<file path="config.mk">
export PLATFORM = ihp-sg13g2
export DESIGN_NAME = mipi_csi_rx_packet_sequencer
export DESIGN_NICKNAME = d
export VERILOG_FILES = /design/src/rtl/mipi_csi_rx_pkg.sv /design/src/rtl/mipi_csi_rx_lane_mask.sv /design/src/rtl/mipi_csi_rx_packet_sequencer.sv
export SDC_FILE = /design/constraint.sdc
export NUM_CORES = 1
export LEC_CHECK = 0
export BUFFER_PORTS_ARGS = -buffer_cell sg13g2_buf_1
export CORE_ASPECT_RATIO = 1.1
export CORE_MARGIN = 20
export CORE_UTILIZATION = 26
export CTS_BUF_LIST = sg13g2_buf_2 sg13g2_buf_4 sg13g2_buf_8
export DETAILED_ROUTE_END_ITERATION = 12
export PLACE_DENSITY = 0.42
export SYNTH_ARGS = -nofsm -noshare
export SYNTH_HDL_FRONTEND = slang
export SYNTH_SLANG_ARGS = --single-unit
</file>
<file path="constraint.sdc">
create_clock -name clk_i -period 6.8 [get_ports clk_i]
set_clock_uncertainty 0.15 [all_clocks]
set_input_delay 0.34 -clock clk_i [delete_from_list [all_inputs] [get_ports clk_i]]
set_output_delay 0.34 -clock clk_i [all_outputs]
set_load 0.005 [all_outputs]
</file>
<file path="src/rtl/mipi_csi_rx_pkg.sv">
// mipi_csi_rx_pkg: shared CSI-2 receive constants, sequencer state and lane-count check.
package mipi_csi_rx_pkg;
  localparam logic [5:0] DT_YUV422_8 = 6'h1E;
  localparam logic [5:0] DT_RGB888   = 6'h24;
  localparam logic [5:0] DT_RGB565   = 6'h22;
  localparam logic [5:0] DT_RAW8     = 6'h2A;
  localparam logic [5:0] DT_RAW10    = 6'h2B;
  localparam logic [5:0] DT_FS       = 6'h00;
  localparam logic [5:0] DT_FE       = 6'h01;
  localparam logic [5:0] DT_LS       = 6'h02;
  localparam logic [5:0] DT_LE       = 6'h03;
  localparam logic [5:0] DT_LONG_MIN = 6'h10;
  typedef enum logic [1:0] {IDLE, HEADER, PAYLOAD, FOOTER} state_t;
  function automatic logic lanes_legal(input logic [2:0] l);
    return l == 3'd1 || l == 3'd2 || l == 3'd4;
  endfunction
endpackage

</file>
<file path="src/rtl/mipi_csi_rx_lane_mask.sv">
// mipi_csi_rx_lane_mask: marks the first min(n, lanes) byte slots, earliest byte at index 3.
module mipi_csi_rx_lane_mask #(
  parameter int N_W = 16
) (
  input  logic [N_W-1:0] i_n,
  input  logic [2:0]     i_lanes,
  output logic [3:0]     o_mask
);
  for (genvar k = 0; k < 4; k++) begin : g_m
    assign o_mask[3-k] = (i_n > N_W'(k)) && (i_lanes > 3'(k));
  end
endmodule

</file>
<file path="src/rtl/mipi_csi_rx_packet_sequencer.sv">
// mipi_csi_rx_packet_sequencer: assembles CSI-2 headers from aligned lanes, decodes short
// packets into strobes and forwards exactly WC long-packet payload bytes, dropping CRC and padding.
module mipi_csi_rx_packet_sequencer
  import mipi_csi_rx_pkg::*;
#(
  parameter int NUM_LANES = 4,
  parameter int WC_W      = 16
) (
  input  logic                      clk_i,
  input  logic                      reset_i,
  input  logic [2:0]                active_lanes_i,
  input  logic [NUM_LANES-1:0][7:0] lane_data_i,
  input  logic                      lane_valid_i,
  input  logic                      lane_sync_i,
  output logic [NUM_LANES-1:0][7:0] payload_data_o,
  output logic [NUM_LANES-1:0]      payload_valid_o,
  output logic [5:0]                data_type_o,
  output logic [2:0]                active_lanes_o,
  output logic [1:0]                vc_o,
  output logic [WC_W-1:0]           wc_o,
  output logic                      frame_start_o,
  output logic                      frame_end_o,
  output logic                      line_start_o,
  output logic                      line_end_o,
  output logic                      pkt_done_o,
  output logic                      err_trunc_o,
  output logic                      err_cfg_o
);
  state_t r_state, w_next;
  logic [2:0] r_lanes, r_hdr_cnt;
  logic [2:0][7:0] r_hdr;
  logic [WC_W-1:0] r_rem;
  logic [1:0] r_ftr_cnt;
  logic [NUM_LANES-1:0][7:0] r_payload_data;
  logic [3:0] r_payload_valid;
  logic [5:0] r_data_type;
  logic [1:0] r_vc;
  logic [WC_W-1:0] r_wc;
  logic r_fs, r_fe, r_ls, r_le, r_pkt_done, r_err_trunc, r_err_cfg;
  logic [2:0] w_lanes, w_hdr_base, w_hdr_cnt_nx, w_cnt, w_spare;
  logic [2:0][7:0] w_hdr;
  logic w_sync, w_hdr_take, w_hdr_done, w_long, w_pay, w_ftr, w_short, w_pkt_done, w_trunc;
  logic [5:0] w_dt;
  logic [WC_W-1:0] w_wc, w_rem_nx;
  logic [3:0] w_mask;
  logic [1:0] w_left, w_ftr_nx;
  // Outside IDLE the lane count is frozen at the value latched with the sync word.
  assign w_lanes      = (r_state == IDLE) ? active_lanes_i : r_lanes;
  assign w_sync       = lane_valid_i && lane_sync_i && lanes_legal(w_lanes);
  assign w_hdr_take   = w_sync || (lane_valid_i && r_state == HEADER);
  assign w_hdr_base   = (r_state == HEADER && !w_sync) ? r_hdr_cnt : 3'd0;
  assign w_hdr_cnt_nx = w_hdr_base + w_lanes;
  assign w_hdr_done   = w_hdr_take && w_hdr_cnt_nx == 3'd4;
  always_comb begin
    for (int j = 0; j < 3; j++) begin
      w_hdr[j] = r_hdr[j];
      if (w_hdr_take && 3'(j) >= w_hdr_base && 3'(j) < w_hdr_cnt_nx)
        w_hdr[j] = lane_data_i[2'(3 + int'(w_hdr_base) - j)];
    end
  end
  assign w_dt   = w_hdr[0][5:0];
  assign w_long = w_dt >= DT_LONG_MIN;
  assign w_wc   = {w_hdr[2], w_hdr[1]};
  assign w_pay  = lane_valid_i && !w_sync && r_state == PAYLOAD;
  assign w_ftr  = lane_valid_i && !w_sync && r_state == FOOTER;
  // One mask unit serves both payload bytes (rem) and outstanding CRC bytes (2-ftr_cnt).
  mipi_csi_rx_lane_mask #(.N_W(WC_W)) u_mask (
    .i_n     (r_state == FOOTER ? {{(WC_W-2){1'b0}}, 2'd2 - r_ftr_cnt} : r_rem),
    .i_lanes (w_lanes),
    .o_mask  (w_mask)
  );
  assign w_cnt    = 3'($countones(w_mask));
  assign w_rem_nx = r_rem - WC_W'(w_cnt);
  assign w_spare  = w_lanes - w_cnt;
  assign w_left   = (w_spare >= 3'd2) ? 2'd2 : w_spare[1:0];
  assign w_ftr_nx = r_ftr_cnt + w_cnt[1:0];
  always_ff @(posedge clk_i)
    if (reset_i) r_state <= IDLE;
    else r_state <= w_next;
  always_comb begin
    w_next = r_state;
    if (w_hdr_take)
      w_next = !w_hdr_done ? HEADER : !w_long ? IDLE : (w_wc == '0) ? FOOTER : PAYLOAD;
    else if (w_pay && w_rem_nx == '0)
      w_next = (w_left == 2'd2) ? IDLE : FOOTER;
    else if (w_ftr && w_ftr_nx == 2'd2)
      w_next = IDLE;
  end
  always_comb begin
    w_short    = w_hdr_done && !w_long;
    w_trunc    = w_sync && r_state != IDLE;
    w_pkt_done = (w_pay && w_rem_nx == '0 && w_left == 2'd2) || (w_ftr && w_ftr_nx == 2'd2);
  end
  always_ff @(posedge clk_i) begin
    if (reset_i) begin
      r_lanes         <= '0;
      r_hdr_cnt       <= '0;
      r_hdr           <= '0;
      r_rem           <= '0;
      r_ftr_cnt       <= '0;
      r_payload_data  <= '0;
      r_payload_valid <= '0;
      r_data_type     <= '0;
      r_vc            <= '0;
      r_wc            <= '0;
      r_fs            <= 1'b0;
      r_fe            <= 1'b0;
      r_ls            <= 1'b0;
      r_le            <= 1'b0;
      r_pkt_done      <= 1'b0;
      r_err_trunc     <= 1'b0;
      r_err_cfg       <= 1'b0;
    end else begin
      if (r_state == IDLE) begin
        r_lanes   <= active_lanes_i;
        r_err_cfg <= !lanes_legal(active_lanes_i);
      end
      if (w_hdr_take) begin
        r_hdr     <= w_hdr;
        r_hdr_cnt <= w_hdr_cnt_nx;
      end
      if (w_hdr_done) begin
        r_vc <= w_hdr[0][7:6];
        r_wc <= w_wc;
      end
      if (w_hdr_done && w_long) begin
        r_data_type <= w_dt;
        r_rem       <= w_wc;
        r_ftr_cnt   <= 2'd0;
      end
      if (w_pay) begin
        r_payload_data <= lane_data_i;
        r_rem          <= w_rem_nx;
        if (w_rem_nx == '0) r_ftr_cnt <= w_left;
      end
      if (w_ftr) r_ftr_cnt <= w_ftr_nx;
      r_payload_valid <= w_pay ? w_mask : 4'b0000;
      r_fs            <= w_short && w_dt == DT_FS;
      r_fe            <= w_short && w_dt == DT_FE;
      r_ls            <= w_short && w_dt == DT_LS;
      r_le            <= w_short && w_dt == DT_LE;
      r_pkt_done      <= w_pkt_done;
      r_err_trunc     <= w_trunc;
    end
  end
  assign payload_data_o  = r_payload_data;
  assign payload_valid_o = r_payload_valid;
  assign data_type_o     = r_data_type;
  assign active_lanes_o  = r_lanes;
  assign vc_o            = r_vc;
  assign wc_o            = r_wc;
  assign frame_start_o   = r_fs;
  assign frame_end_o     = r_fe;
  assign line_start_o    = r_ls;
  assign line_end_o      = r_le;
  assign pkt_done_o      = r_pkt_done;
  assign err_trunc_o     = r_err_trunc;
  assign err_cfg_o       = r_err_cfg;
endmodule

</file>
=== Word level (Yosys, flattened, before mapping) ===
Cells that the tools add are included.

* Memories kept: 0
* Bits in read-only memories: 0
* Latch bits: 0
* RAM bits: 0
* Register bits: 117
* Logic and storage cells: 143
* Output and inout bits: 70
* Input bits: 39

* Bitwise gates (word level): 1
* Equality and inequality tests: 15
* Multiplexer cells: 29
* Order comparisons: 19
* Multiply operators: 0
* Reduce and logical (&&, ||, !) cells: 45
* Shift-type cells: 0
* Divide/modulo/power cells: 0
* $add $sub $neg: 11

{| class="wikitable"
|+ Operator list
! kind !! number
|-
| $mux 8 || 9
|-
| $bmux 8 s2 || 3
|-
| $mux 16 || 3
|-
| $gt 16x1->1 const B || 2
|-
| $gt 16x2->1 const B || 2
|-
| $logic_not 16->1 || 2
|-
| $logic_and 1x1->1 || 28
|-
| $mux 2 || 11
|-
| $sub 16x3->16 || 1
|-
| $eq 6x2->1 const B || 2
|-
| $lt 2x4->1 const B || 3
|-
| $eq 3x3->1 const B || 3
|-
| $eq 2x2->1 const B || 4
|-
| $eq 3x1->1 const B || 2
|-
| $eq 3x2->1 const B || 2
|-
| $eq 6x1->1 const B || 1
|-
| $ge 1x3->1 const A || 2
|-
| $ge 6x5->1 const B || 1
|-
| $gt 3x1->1 const B || 2
|-
| $gt 3x2->1 const B || 2
|-
| $logic_not 6->1 || 1
|-
| $logic_or 1x1->1 || 6
|-
| $lt 1x3->1 const A || 2
|-
| $mux 3 || 2
|-
| other kinds (19) || 24
|}

=== Longest topological paths before layout ===
Gate-level depths: netlist of the first run.

* Depth after elaboration: 20
* Mapped depth: 17
* Mapped depth without buffers: 10

=== Cells and area by module ===
A second synthesis of the first run with hierarchy kept.

* Cells, all modules: 865
* Area, all modules: 12964.9 um^2

{| class="wikitable"
|+ Modules (own cells, without submodules)
! module !! sequential area each (um^2) !! cells each !! times used !! area each (um^2)
|-
| mipi_csi_rx_packet_sequencer || 5731.7 || 849 || 1 || 12799.9
|-
| mipi_csi_rx_lane_mask || 0.0 || 16 || 1 || 165.1
|}

=== Worst setup path after synthesis of the first run ===
OpenSTA, ideal clock, no wires.

* Path kind: input-to-reg
* Start point: input active_lanes_i[1]
* End point: register r_state[0]
* Path slack: 4532 ps
* Library setup time: 139 ps
* Required time: 6511 ps
* Path buffers: 4
* Stages: 14
* Data arrival time: 1979 ps
* Cells stage by stage: buf_1 > nor4_1 > a21oi_1 > a221oi_1 > buf_2 > buf_8 > or4_1 > a22oi_1 > o21ai_1 > buf_4 > mux2_1 > nor4_1 > nand4_1 > a221oi_1

* Word-level cells in the longest chain between the ends: 19
* Elaborated cells on any way between the ends: 74
* Classes of those cells: add/sub (10); order compare (12); eq/ne (6); mux (21); reduce/logical (25)

{| class="wikitable"
|+ RTL lines
! what !! RTL line !! RTL
|-
| from (decl) || mipi_csi_rx_packet_sequencer.sv:11 || <nowiki>input logic [2:0] active_lanes_i,</nowiki>
|-
| $mux 3 * || - ||
|-
| $eq 3x1->1 / $eq 3x2->1 (equally long branches) || mipi_csi_rx_pkg.sv:15 || <nowiki>return l == 3'd1 || l == 3'd2 || l == 3'd4;</nowiki>
|-
| $logic_or 1x1->1 (2 in a row) || mipi_csi_rx_pkg.sv:15 ||
|-
| $logic_and 1x1->1 || mipi_csi_rx_packet_sequencer.sv:49 || <nowiki>assign w_sync = lane_valid_i && lane_sync_i && lanes_legal(w_lanes);</nowiki>
|-
| $logic_not 1->1 || mipi_csi_rx_packet_sequencer.sv:51, mipi_csi_rx_packet_sequencer.sv:64, mipi_csi_rx_packet_sequencer.sv:65 ||
|-
| $logic_and 1x1->1 || mipi_csi_rx_packet_sequencer.sv:51 || <nowiki>assign w_hdr_base = (r_state == HEADER && !w_sync) ? r_hdr_cnt : 3'd0;</nowiki>
|-
| $mux 3 || mipi_csi_rx_packet_sequencer.sv:51 ||
|-
| $add 2x2->2 || mipi_csi_rx_packet_sequencer.sv:58 || <nowiki>w_hdr[j] = lane_data_i[2'(3 + int'(w_hdr_base) - j)];</nowiki>
|-
| $sub 2x2->2 || mipi_csi_rx_packet_sequencer.sv:58 ||
|-
| $bmux 8 s2 || mipi_csi_rx_packet_sequencer.sv:58 ||
|-
| $mux 8 (implied by the code) (2 in a row) || mipi_csi_rx_packet_sequencer.sv:58 ||
|-
| $mux 8 || mipi_csi_rx_packet_sequencer.sv:57 || <nowiki>if (w_hdr_take && 3'(j) >= w_hdr_base && 3'(j) < w_hdr_cnt_nx)</nowiki>
|-
| $logic_not 16->1 || mipi_csi_rx_packet_sequencer.sv:83 || <nowiki>w_next = !w_hdr_done ? HEADER : !w_long ? IDLE : (w_wc == '0) ? FOOTER : PAYLOAD;</nowiki>
|-
| $mux 1 || mipi_csi_rx_packet_sequencer.sv:83 ||
|-
| $mux 2 (2 in a row) || mipi_csi_rx_packet_sequencer.sv:83 ||
|-
| $mux 2 || mipi_csi_rx_packet_sequencer.sv:82 || <nowiki>if (w_hdr_take)</nowiki>
|-
| to (signal assigned) || mipi_csi_rx_packet_sequencer.sv:79 || <nowiki>else r_state <= w_next;</nowiki>
|-
| to (decl) || mipi_csi_rx_packet_sequencer.sv:29 || <nowiki>state_t r_state, w_next;</nowiki>
|}

Mark *: on every way between the ends. The rest lies on a longest branch, timed or not. The select of a mux whose other input is x is not followed.
A chain may end at the register's enable or synchronous reset.

=== Worst setup path in the final report of the first run ===
* Start point: register r_state[0]
* End point: register r_fs (netlist: frame_start_o)

* Word-level cells in the longest chain between the ends: 18
* Elaborated cells on any way between the ends: 31
* Classes of those cells: add/sub (2); order compare (3); eq/ne (5); mux (6); reduce/logical (15)

{| class="wikitable"
|+ RTL lines
! what !! RTL line !! RTL
|-
| parallel branches: the longest is 17 deep, another holds $add 3x3->3 || - ||
|-
| $logic_and 1x1->1 * || mipi_csi_rx_packet_sequencer.sv:138 || <nowiki>r_fs <= w_short && w_dt == DT_FS;</nowiki>
|-
| to (signal assigned) || mipi_csi_rx_packet_sequencer.sv:106 || <nowiki>r_fs <= 1'b0;</nowiki>
|-
| to (signal assigned) || mipi_csi_rx_packet_sequencer.sv:138 ||
|-
| to (decl) || mipi_csi_rx_packet_sequencer.sv:39 || <nowiki>logic r_fs, r_fe, r_ls, r_le, r_pkt_done, r_err_trunc, r_err_cfg;</nowiki>
|}

Mark *: on every way between the ends. The select of a mux whose other input is x is not followed.

==> results of run 1 <==
-- metal layers --
| metal | global-route usage [%] | part of all wire (%) | up-vias |
|---|---|---|---|
| Metal1 | - | - | 3466 |
| Metal2 | 16.10 | 52 | 3119 |
| Metal3 | 11.05 | 46 | 125 |
| Metal4 | 0 | 2.0 | 5 |
| Metal5 | 0 | 0.034 | - |
-- worst register-to-register path, stage delays in order, from the launching register on --
cell and delay, ns:
dfrbpq_1 0.23, or2_1 0.21, mux2_1 0.17, a221oi_1 0.11, buf_1 0.18, buf_1 0.17, buf_1 0.17, nor2b_1 0.10
buf_1 0.24, buf_1 0.26, mux4_1 0.31, mux2_1 0.18, nor4_1 0.32, nor2b_1 0.16
-- area by class of cell --
type	count	area, um2
inverters	37	201.4
clock buffers	49	1156
flip-flops and latches	117	5732
clock inverters	11	59.88
tie cells	117	849.1
repair buffers	171	1241
multi-input cells	629	6350
fillers	3344	33550
-- sequential cells by signal (all words and copies together), names as in the netlist --
register         flops
frame_start_o        1
r_hdr               24
frame_end_o          1
err_trunc_o          1
wc_o                16
payload_valid_o      4
r_rem               16
pkt_done_o           1
err_cfg_o            1
data_type_o          6
line_start_o         1
r_state              2
active_lanes_o       3
payload_data_o      32
r_ftr_cnt            2
vc_o                 2
line_end_o           1
r_hdr_cnt            3
-- placed cells by master, fill, tap and decap left out, types with 15 or more instances in the layout --
cell type and count:
nor4_1 15, nand3_1 21, nor3_1 26, tiehi 117, nand2_1 133, buf_8 49
buf_1 171, inv_1 48, nor2_1 74, a22oi_1 26, a21oi_1 80, mux2_1 39
o21ai_1 50, a221oi_1 15, and2_1 44, dfrbpq_1 117
-- synthesized netlist by cell type (all sizes together), types with 15 or more instances --
library cell,count
nand2,135
dfrbpq,117
a21oi,80
nor2,78
buf,75
o21ai,50
and2,44
mux2,40
inv,37
nor3,31
a22oi,26
nand3,21
nor4,18
a221oi,15
-- cell families (layout without fill, tap and decap cells) --
family          after synthesis  in the layout
compound gates              178            178
xor+xnor                     16             16
buf+inv                     112            268
flops                       117            117
mux                          46             46
other cells                   1            117
simple gates                389            389
-- final timing paths --
kind / cells after the start / to / slack (ns)
worst max-delay path: 13 / frame_start_o / 3.70
worst max register to register: 13 / frame_start_o / 3.70
worst min register to register: 2 / data_type_o[4] / 0.14
worst min-delay path: 3 / payload_data_o[17] / 0.12
-- per-stage QoR --
step / hold slack [ns] / std cells / cell area, um2
final: 0.1175 / 1131 / 15590
after global routing: 0.09114 / 1131 / 15590
after CTS: 0.1005 / 1131 / 15590
after detailed placement: 0.1390 / 1071 / 14370
after global placement: 0.1359 / 1071 / 14370
after floorplan: 0.1353 / 975 / 13880
-- report_power, final --
part,internal [mW],switching [mW]
Combinational,0.319,0.572
Sequential,1.07,0.0449
Clock,0.531,0.264
==> summary.md, run 1 <==
| Metric | Value |
|---|---|
| Synth area leader | `dfrbpq_1` |
| DRC | `0` |
| Synth top area share | `43.97%` |
| Total GRT Usage | `6.658%` |
| DR WL Metal3 | `16220 um` |
| Core Footprint | `0.04914 mm2` |
| CTS root buffer | `buf_8` |
| Initial Util | `26.53%` |
| Largest cells by area after synthesis | `dfrbpq_1, nand2_1, a21oi_1, mux2_1, nor2_1` |
| CP required | `6.83 ns` |
| Dpl hpwl | `27480 um` |
| Prevailing post-synth register cell | `dfrbpq_1` |
| Nets | `1161` |
| Reg clk slew, reported paths | `0.02 ns` |
| Area fraction in compound gates after synthesis | `13.56%` |
| Setup Crit Path Kind | `register to register` |
| DR vias/cell | `5.937` |
| Worst setup SP type | `register` |
| Via count | `6715` |
| Final period utilization | `45.55%` |
| Metal4 WL post-DR | `698 um` |
| Hold Buf Count CTS | `0` |
| Hold crit path type | `input port to register` |
| CP max-delay cell | `nor4_1` |
| Reg-to-reg startpoint | `r_state[0]` |
| Crit path max fanout | `8` |
| Share of cells above drive strength 1 | `5.747%` |
| Total Routed Length | `34920 um` |
| Max Cap Viol | `0` |
| # resized after CTS | `0` |
| Final setup TNS | `0 ns` |
| FP Rows | `61` |
| Drt initial violations | `300` |
| Metal2 WL | `17990 um` |
| Die X | `253.5 um` |
| Endpoint class of the critical path | `register` |
| Failing checks | `max-fanout violations` |
| Max incr delay on CP | `0.32 ns` |
| Ports | `109` |
| Final hold vios | `0` |
| Largest net degree at the start of global routing | `17` |
| CP Buf/Inv Count | `5` |
| RSZ-0062 raised after global routing | `no` |
| Die footprint | `0.06967 mm2` |
| Xor/xnor cell area share of the yosys netlist | `1.782%` |
| CTS buffer count | `49` |
| Final global-route overflow total | `0` |
| Worst Path Arrival | `3.12 ns` |
| Setup slack after layout | `3.702 ns` |
| I/O Buffers | `108` |
| Die height | `274.9 um` |
| Syn_area_per_cell | `15.18 um2` |
| Slew Limit Fails | `0` |
| Cell mode on critical path | `buf_1` |
| Max-slew headroom | `66.83%` |
| CTS tree | `done` |
| Multiplexer share of the synthesized area | `7.335%` |
| Worst-Skew Late Latency | `0.30 ns` |
| Min Tclk post-route | `3.098 ns` |
| Simple-gate portion of the synthesized area | `26.03%` |
| Sink Count | `117` |
| DRT Pass-1 Iters | `4` |
| Clk buf depth | `3` |
| Largest family of logic cells by synthesized area | `simple AND/OR/NAND/NOR gates` |
| Crit. Startpoint | `r_state[0]` |
| RePlAce Congestion | `0.4954` |
| Power per cell area | `179.7 mW/mm2` |
| CP top delay family | `buffers and inverters` |
| Area grow syn2layout | `19.58%` |
| Syn Inst Count | `859` |
| Tot Pwr | `2.802 mW` |
| Synthesized area | `0.01304 mm2` |
| Leak Pwr | `2144 nW` |
| Synthesized flop and latch total | `117` |
| CP Cell Sequence | `or2_1 -> mux2_1 -> a221oi_1 -> buf_1 -> buf_1 -> buf_1 -> nor2b_1 -> buf_1 -> buf_1 -> mux4_1 -> mux2_1 -> nor4_1 -> nor2b_1` |
| Routed length per instance | `30.88 um` |
| CTS H-tree lvls | `5` |
| Diodes inserted | `0` |
| Initial antenna violation count | `0` |
| Seq/Total Area, Yosys | `43.97%` |
| Hold Crit Start | `lane_data_i[17]` |
| Peak supply drop | `1444 uV` |
| Slew @ Worst Pin | `0.8318 ns` |
| Postcts setup bufs | `0` |
| Tapcells | `0` |
| Max Clock Freq | `322.8 MHz` |
| Count of cell types in the netlist | `38` |
| Place WS | `3.589 ns` |
| Vias in the first global route | `6950` |
| First-pass GRT wire length | `52550 um` |
| Yosys warns | `1` |
| Setup Viol. Count Final | `0` |
| Status | `finished with violations` |
| Post-DRT Antenna Nets | `0` |
| Final Core Density | `31.72%` |
| Max-fanout violation count | `1` |
Note: power is estimated with default switching activity, not from simulation.
==> run 2: changes to the inputs <==
==> constraint.sdc (replaced) <==
create_clock -name clk_i -period 3.2 [get_ports clk_i]
set_clock_uncertainty 0.15 [all_clocks]
set_input_delay 0.16 -clock clk_i [delete_from_list [all_inputs] [get_ports clk_i]]
set_output_delay 0.16 -clock clk_i [all_outputs]
set_load 0.005 [all_outputs]
==> run 2 against run 1 <==
- the run still ends with max-fanout violations unresolved
- first-iteration DRC count is 16% higher
- cell count up 3.8%
- register-to-register slack lost 3.4 ns
- critical path type unchanged
- critical endpoint is now r_rem[6]
==> summary.md, run 2 (synthesized netlist as in run 1, its figures left out) <==
| Metric | Value |
|---|---|
| Die X | `253.5 um (unchanged)` |
| Max Cap Viol | `0 (unchanged)` |
| R2r setup slk | `0.33 ns (was 3.70 ns)` |
| Clk buf depth | `3 (unchanged)` |
| RePlAce Congestion | `0.4942 (was 0.4954)` |
| CTS H-tree lvls | `5 (unchanged)` |
| Slew Limit Fails | `0 (unchanged)` |
| Routed length per instance | `29.99 um (was 30.88 um)` |
| Final setup TNS | `0 ns (unchanged)` |
| Hold Crit Start | `active_lanes_i[0] (was lane_data_i[17])` |
| Diodes inserted | `0 (unchanged)` |
| Critical R2R Capture | `r_rem[6] (was frame_start_o)` |
| Reg clk slew, reported paths | `0.03 ns (was 0.02 ns)` |
| Vias in the first global route | `7153 (was 6950)` |
| Worst-Skew Late Latency | `0.31 ns (was 0.30 ns)` |
| Power per cell area | `368.3 mW/mm2 (was 179.7 mW/mm2)` |
| Hold Path Cell Cnt | `4 (was 3)` |
| Area grow syn2layout | `24.30% (was 19.58%)` |
| Via count | `6826 (was 6715)` |
| Nets | `1204 (was 1161)` |
| Drt initial violations | `348 (was 300)` |
| Reg-to-reg startpoint | `r_state[0] (unchanged)` |
| Initial antenna violation count | `0 (unchanged)` |
| Status | `finished with violations (unchanged)` |
| CP required | `3.22 ns (was 6.83 ns)` |
| I/O Buffers | `108 (unchanged)` |
| Total Routed Length | `35210 um (was 34920 um)` |
| Initial Util | `26.53% (unchanged)` |
| Dpl hpwl | `27270 um (was 27480 um)` |
| Final period utilization | `89.71% (was 45.55%)` |
| CTS root buffer | `buf_8 (unchanged)` |
| Sink Count | `117 (unchanged)` |
| Share of cells above drive strength 1 | `5.707% (was 5.747%)` |
| Max Clock Freq | `348.3 MHz (was 322.8 MHz)` |
| WHS | `0.09363 ns (was 0.1175 ns)` |
| Final hold vios | `0 (unchanged)` |
| Final Core Density | `32.98% (was 31.72%)` |
| Die height | `274.9 um (unchanged)` |
| Post-DRT Antenna Nets | `0 (unchanged)` |
| DR vias/cell | `5.814 (was 5.937)` |
| Min Tclk post-route | `2.871 ns (was 3.098 ns)` |
| # resized after CTS | `0 (unchanged)` |
| DRC | `0 (unchanged)` |
| Core Footprint | `0.04914 mm2 (unchanged)` |
| DRT Pass-1 Iters | `4 (unchanged)` |
| Commonest non-fill, non-tap cell in the layout | `buf_1 (unchanged)` |
| Leak Pwr | `2115 nW (was 2144 nW)` |
| Setup Viol. Count Final | `0 (unchanged)` |
| Peak supply drop | `6574 uV (was 1444 uV)` |
| Setup Crit Path Kind | `register to register (unchanged)` |
| First-pass GRT wire length | `53150 um (was 52550 um)` |
| Tapcells | `0 (unchanged)` |
| Die footprint | `0.06967 mm2 (unchanged)` |
| Max-fanout violation count | `1 (unchanged)` |
| Total GRT Usage | `6.766% (was 6.658%)` |
| RSZ-0062 raised after global routing | `no (unchanged)` |
| Slew @ Worst Pin | `0.4713 ns (was 0.8318 ns)` |
| Largest net degree at the start of global routing | `17 (unchanged)` |
| Worst hold endpoint | `err_cfg_o (was payload_data_o[17])` |
| Max-slew headroom | `81.20% (was 66.83%)` |
| Final global-route overflow total | `0 (unchanged)` |
| FP Rows | `61 (unchanged)` |
| Fill cells | `3336 (was 3344)` |
| CTS tree | `done (unchanged)` |
| Crit path max fanout | `8 (unchanged)` |
| Endpoint class of the critical path | `register (unchanged)` |
| Worst Path Arrival | `2.89 ns (was 3.12 ns)` |
| Hold crit path type | `input port to register (unchanged)` |
| Failing checks | `max-fanout violations (unchanged)` |
| Ports | `109 (unchanged)` |
| Reg2reg path depth | `14 (was 13)` |
| CTS buffer count | `49 (unchanged)` |
| Max reg flops | `32 (unchanged)` |
| Worst setup SP type | `register (unchanged)` |
| Most frequent cells in the layout | `buf_1, nand2_1, dfrbpq_1, tiehi, a21oi_1 (unchanged)` |
==> run 2: cell count changes in the layout (fill, tap and decap cells not counted) <==
cell,previous run,this run
dlygate4sd3_1,0,33
buf_1,171,179
buf_2,0,2
==> run 2: worst max-delay path, cell delays in order, from the launching register on <==
cell,delay (ns)
dfrbpq_1,0.23
or2_1,0.18
mux2_1,0.20
a221oi_1,0.25
buf_1,0.22
buf_1,0.19
or2_1,0.22
a22oi_1,0.12
or4_1,0.27
or3_1,0.23
buf_1,0.17
buf_1,0.13
nor2_1,0.06
nor2_1,0.04
a21oi_1,0.08
==> run 2: final cells by class <==
cell class	count	area [um2]	area share, %
clock buffer	49	1156	7.132
inverter	37	201.4	1.243
timing repair buffer	214	1856	11.45
clock inverter	11	59.88	0.3695
sequential	117	5732	35.37
tie	117	849.1	5.240
multi-input combinational	629	6350	39.19
==> run 2: what timing repair did <==
action,in CTS,in global routing
setup buffers,0,0
endpoints found under the hold margin,35,0
hold buffers,33,0
==> run 2: layer usage <==
layer,share of wire [%],GRT usage [%],wire length (um)
Metal2,53,16.39,18560
Metal3,45,11.07,15970
Metal5,0.014,0,5
Metal4,1.9,0.1671,668
==> run 2: through the flow <==
step / std cells / instance area (um2) / power, mW / setup WS [ns]
6_report: 1174 / 16200 / 5.967 / 0.3293
5_1_grt: 1174 / 16200 / 6.346 / 0.07308
4_1_cts: 1174 / 16200 / 6.012 / 0.3174
3_5_place_dp: 1081 / 14450 / 4.274 / 0.3280
3_3_place_gp: 1081 / 14450 / 4.297 / 0.4152
2_1_floorplan: 975 / 13880 / 3.791 / 0.9913
==> run 2: worst max-delay path by stage <==
stage / start / slack [ns] / to
2_1_floorplan: r_state[0] / 0.99 / r_state[0]
3_3_place_gp: r_state[0] / 0.42 / r_rem[8]
3_5_place_dp: r_state[0] / 0.33 / r_rem[6]
4_1_cts: r_state[0] / 0.32 / r_rem[6]
5_1_grt: r_state[0] / 0.07 / data_type_o[5]
6_report: r_state[0] / 0.33 / r_rem[6]
==> run 2: power by group <==
| group | total (mW) | switching (mW) | internal [mW] |
|---|---|---|---|
| sequential | 2.37 | 0.0962 | 2.27 |
| combinational | 1.91 | 1.21 | 0.704 |
| clock | 1.69 | 0.560 | 1.13 |
| total | 5.97 | 1.86 | 4.10 |
==> run 3: changes to the inputs <==
--- a/config.mk
+++ b/config.mk
@@ -6,12 +6,13 @@
 export NUM_CORES = 1
 export LEC_CHECK = 0
 export BUFFER_PORTS_ARGS = -buffer_cell sg13g2_buf_1
+export CELL_PAD_IN_SITES_DETAIL_PLACEMENT = 0
+export CELL_PAD_IN_SITES_GLOBAL_PLACEMENT = 2
 export CORE_ASPECT_RATIO = 1.1
-export CORE_MARGIN = 20
 export CORE_UTILIZATION = 26
 export CTS_BUF_LIST = sg13g2_buf_2 sg13g2_buf_4 sg13g2_buf_8
 export DETAILED_ROUTE_END_ITERATION = 12
-export PLACE_DENSITY = 0.42
+export PLACE_DENSITY = 0.59
 export SYNTH_ARGS = -nofsm -noshare
 export SYNTH_HDL_FRONTEND = slang
 export SYNTH_SLANG_ARGS = --single-unit
==> run 3 against run 2 <==
- the run still ends with max-fanout violations unresolved
- sequential cell count did not move
- utilization grew 0.055 points
- maximum frequency fell by 0.13%
- die area decreased by 3.8%
- wire length is 0.92% lower
- worst setup slack lost 0.0038 ns
- via count shrank 1.7%
- non-clock buffer count is 3 higher
- clock-buffer cell count is the same
- hold slack worse by 0.087 ns
- register-to-register slack about the same
- cell area increased by 0.17%
- largest cell class unchanged
==> summary.md, run 3 (synthesized netlist as in run 1, its figures left out) <==
| Metric | Value |
|---|---|
| Logic pwr share | `31.9% (was 32.0%)` |
| Peak supply drop | `9942 uV (was 6574 uV)` |
| Core Footprint | `0.04914 mm2 (unchanged)` |
| Via count | `6707 (was 6826)` |
| Die footprint | `0.06706 mm2 (was 0.06967 mm2)` |
| Finished Layout Cells | `1177 (was 1174)` |
| Commonest non-fill, non-tap cell in the layout | `buf_1 (unchanged)` |
| Initial antenna violation count | `0 (unchanged)` |
| Reg power frac | `39.7% (about the same)` |
| Final global-route overflow total | `0 (unchanged)` |
| DRC | `0 (unchanged)` |
| Die height | `269.9 um (was 274.9 um)` |
| Setup Viol. Count Final | `0 (unchanged)` |
| CTS H-tree lvls | `5 (unchanged)` |
| CP required | `3.23 ns (was 3.22 ns)` |
| Area grow syn2layout | `24.51% (was 24.30%)` |
| RePlAce Congestion | `0.4724 (was 0.4942)` |
| CP Buf/Inv Count | `4 (unchanged)` |
| Status | `finished with violations (unchanged)` |
| Total GRT Usage | `6.978% (was 6.766%)` |
| CTS tree | `done (unchanged)` |
| Clk buf depth | `3 (unchanged)` |
| Max Cap Viol | `0 (unchanged)` |
| Slew @ Worst Pin | `0.4390 ns (was 0.4713 ns)` |
| Sw Share | `30.93% (was 31.19%)` |
| Worst-Skew Late Latency | `0.31 ns (about the same)` |
| Clock power frac | `28.4% (was 28.3%)` |
| DRT Pass-1 Iters | `4 (unchanged)` |
| Largest net degree at the start of global routing | `17 (unchanged)` |
| CP Cell Sequence | `or2_1 -> buf_1 -> mux2_1 -> buf_2 -> and3_1 -> a221oi_1 -> a21oi_1 -> or4_1 -> or3_1 -> buf_1 -> buf_1 -> nor2_1 -> nor2_1 -> a21oi_1 (was or2_1 -> mux2_1 -> a221oi_1 -> buf_1 -> buf_1 -> or2_1 -> a22oi_1 -> or4_1 -> or3_1 -> buf_1 -> buf_1 -> nor2_1 -> nor2_1 -> a21oi_1)` |
| Net Sw Power | `1.841 mW (was 1.861 mW)` |
| DR vias/cell | `5.698 (was 5.814)` |
| Dpl hpwl | `27400 um (was 27270 um)` |
| Tapcells | `0 (unchanged)` |
| Share of cells above drive strength 1 | `6.117% (was 5.707%)` |
| FP Rows | `61 (unchanged)` |
| Worst Path Arrival | `2.90 ns (was 2.89 ns)` |
| RSZ-0062 raised after global routing | `no (unchanged)` |
| Slew Limit Fails | `0 (unchanged)` |
| WHS | `0.006745 ns (was 0.09363 ns)` |
| Final period utilization | `89.83% (was 89.71%)` |
| Final setup TNS | `0 ns (unchanged)` |
| CTS buffer count | `49 (unchanged)` |
| Sink Count | `117 (unchanged)` |
| Max-slew headroom | `82.49% (was 81.20%)` |
| Internal power | `4.110 mW (was 4.104 mW)` |
| Power per cell area | `366.8 mW/mm2 (was 368.3 mW/mm2)` |
| Most frequent cells in the layout | `buf_1, nand2_1, dfrbpq_1, tiehi, a21oi_1 (unchanged)` |
| Max Clock Freq | `347.9 MHz (was 348.3 MHz)` |
| Setup Crit Path Kind | `register to register (unchanged)` |
| Vias in the first global route | `7219 (was 7153)` |
| Total Routed Length | `34880 um (was 35210 um)` |
| Drt initial violations | `271 (was 348)` |
| # resized after CTS | `0 (unchanged)` |
| CTS root buffer | `buf_8 (unchanged)` |
| CP top delay family | `simple AND/OR/NAND/NOR gates (unchanged)` |
| Max reg flops | `32 (unchanged)` |
| Leak Pwr | `2108 nW (was 2115 nW)` |
| I/O Buffers | `108 (unchanged)` |
| Final Core Density | `33.03% (was 32.98%)` |
| First-pass GRT wire length | `52650 um (was 53150 um)` |
| Cell mode on critical path | `buf_1 (unchanged)` |
| Reg clk slew, reported paths | `0.03 ns (about the same)` |
| Final hold vios | `0 (unchanged)` |
| Initial Util | `26.53% (unchanged)` |
| CP max-delay cell | `or4_1 (unchanged)` |
| Endpoint class of the critical path | `register (unchanged)` |
| Routed length per instance | `29.64 um (was 29.99 um)` |
| Failing checks | `max-fanout violations (unchanged)` |
| Ports | `109 (unchanged)` |
| Hold crit path type | `input port to register (unchanged)` |
| Crit path max fanout | `8 (unchanged)` |
| Diodes inserted | `0 (unchanged)` |
| Die X | `248.5 um (was 253.5 um)` |
| Post-DRT Antenna Nets | `0 (unchanged)` |
| Nets | `1207 (was 1204)` |
| Post-placement cell count | `1084 (was 1081)` |
| Max-fanout violation count | `1 (unchanged)` |
| Max incr delay on CP | `0.35 ns (was 0.27 ns)` |
| Min Tclk post-route | `2.875 ns (was 2.871 ns)` |
| Worst setup SP type | `register (unchanged)` |
run 3: cell count changes in the layout (fill, tap and decap cells not counted), sizes merged:
cell	change
buf	+5
dlygate4sd3	-2
run 3: layout make-up:
type                       count  area [um2]
timing repair buffer         217        1883
clock buffer                  49        1156
clock inverter                11       59.88
multi-input combinational    629        6350
sequential                   117        5732
inverter                      37       201.4
tie                          117       849.1
fill                        3352       32910
run 3: stage by stage:
stage / cell area (um2) / setup WS (ns) / total power [mW]
3_5_place_dp: 14480 / 0.2328 / 4.268
3_3_place_gp: 14480 / 0.2123 / 4.304
5_1_grt: 16230 / 0.08271 / 6.306
6_report: 16230 / 0.3255 / 5.953
4_1_cts: 16200 / 0.2445 / 6.007
2_1_floorplan: 13880 / 0.9913 / 3.791
run 3: power by group through the flow:
| stage | registers, mW | clock network [mW] | logic (mW) |
|---|---|---|---|
| final | 2.36 | 1.69 | 1.90 |
| after global routing | 2.38 | 1.80 | 2.12 |
| after CTS | 2.37 | 1.72 | 1.92 |
| after detailed placement | 2.38 | 0 | 1.88 |
| after global placement | 2.38 | 0 | 1.92 |
| after floorplan | 2.34 | 0 | 1.45 |
run 3: worst register-to-register path, stage delays in order, from the launching register on:
cell      delay [ns]
dfrbpq_1        0.22
or2_1           0.15
buf_1           0.19
mux2_1          0.30
buf_2           0.16
and3_1          0.09
a221oi_1        0.22
a21oi_1         0.18
or4_1           0.35
or3_1           0.27
buf_1           0.17
buf_1           0.12
nor2_1          0.06
nor2_1          0.05
a21oi_1         0.07
run 3: metal layers:
layer,up-vias,track usage [%],wire (um)
Metal5,-,0,0
Metal4,0,0,370
Metal3,53,11.72,16240
Metal1,3564,-,-
Metal2,3090,16.63,18270
run 3: path summary, 6_finish.rpt:
kind,slack (ns),start,end,depth (start not counted)
setup / recovery,0.33,r_state[0],r_rem[6],14
setup reg to reg,0.33,r_state[0],r_rem[6],14
hold reg to reg,0.14,payload_data_o[5],payload_data_o[5],2
hold / removal,0.007,lane_data_i[29],payload_data_o[29],3
run 3: what timing repair did:
| action | in CTS | in global routing |
|---|---|---|
| endpoints found under the hold margin | 31 | 0 |
| hold buffers | 31 | 0 |
| setup buffers | 0 | 2 |
| endpoints found under the setup margin | 0 | 2 |
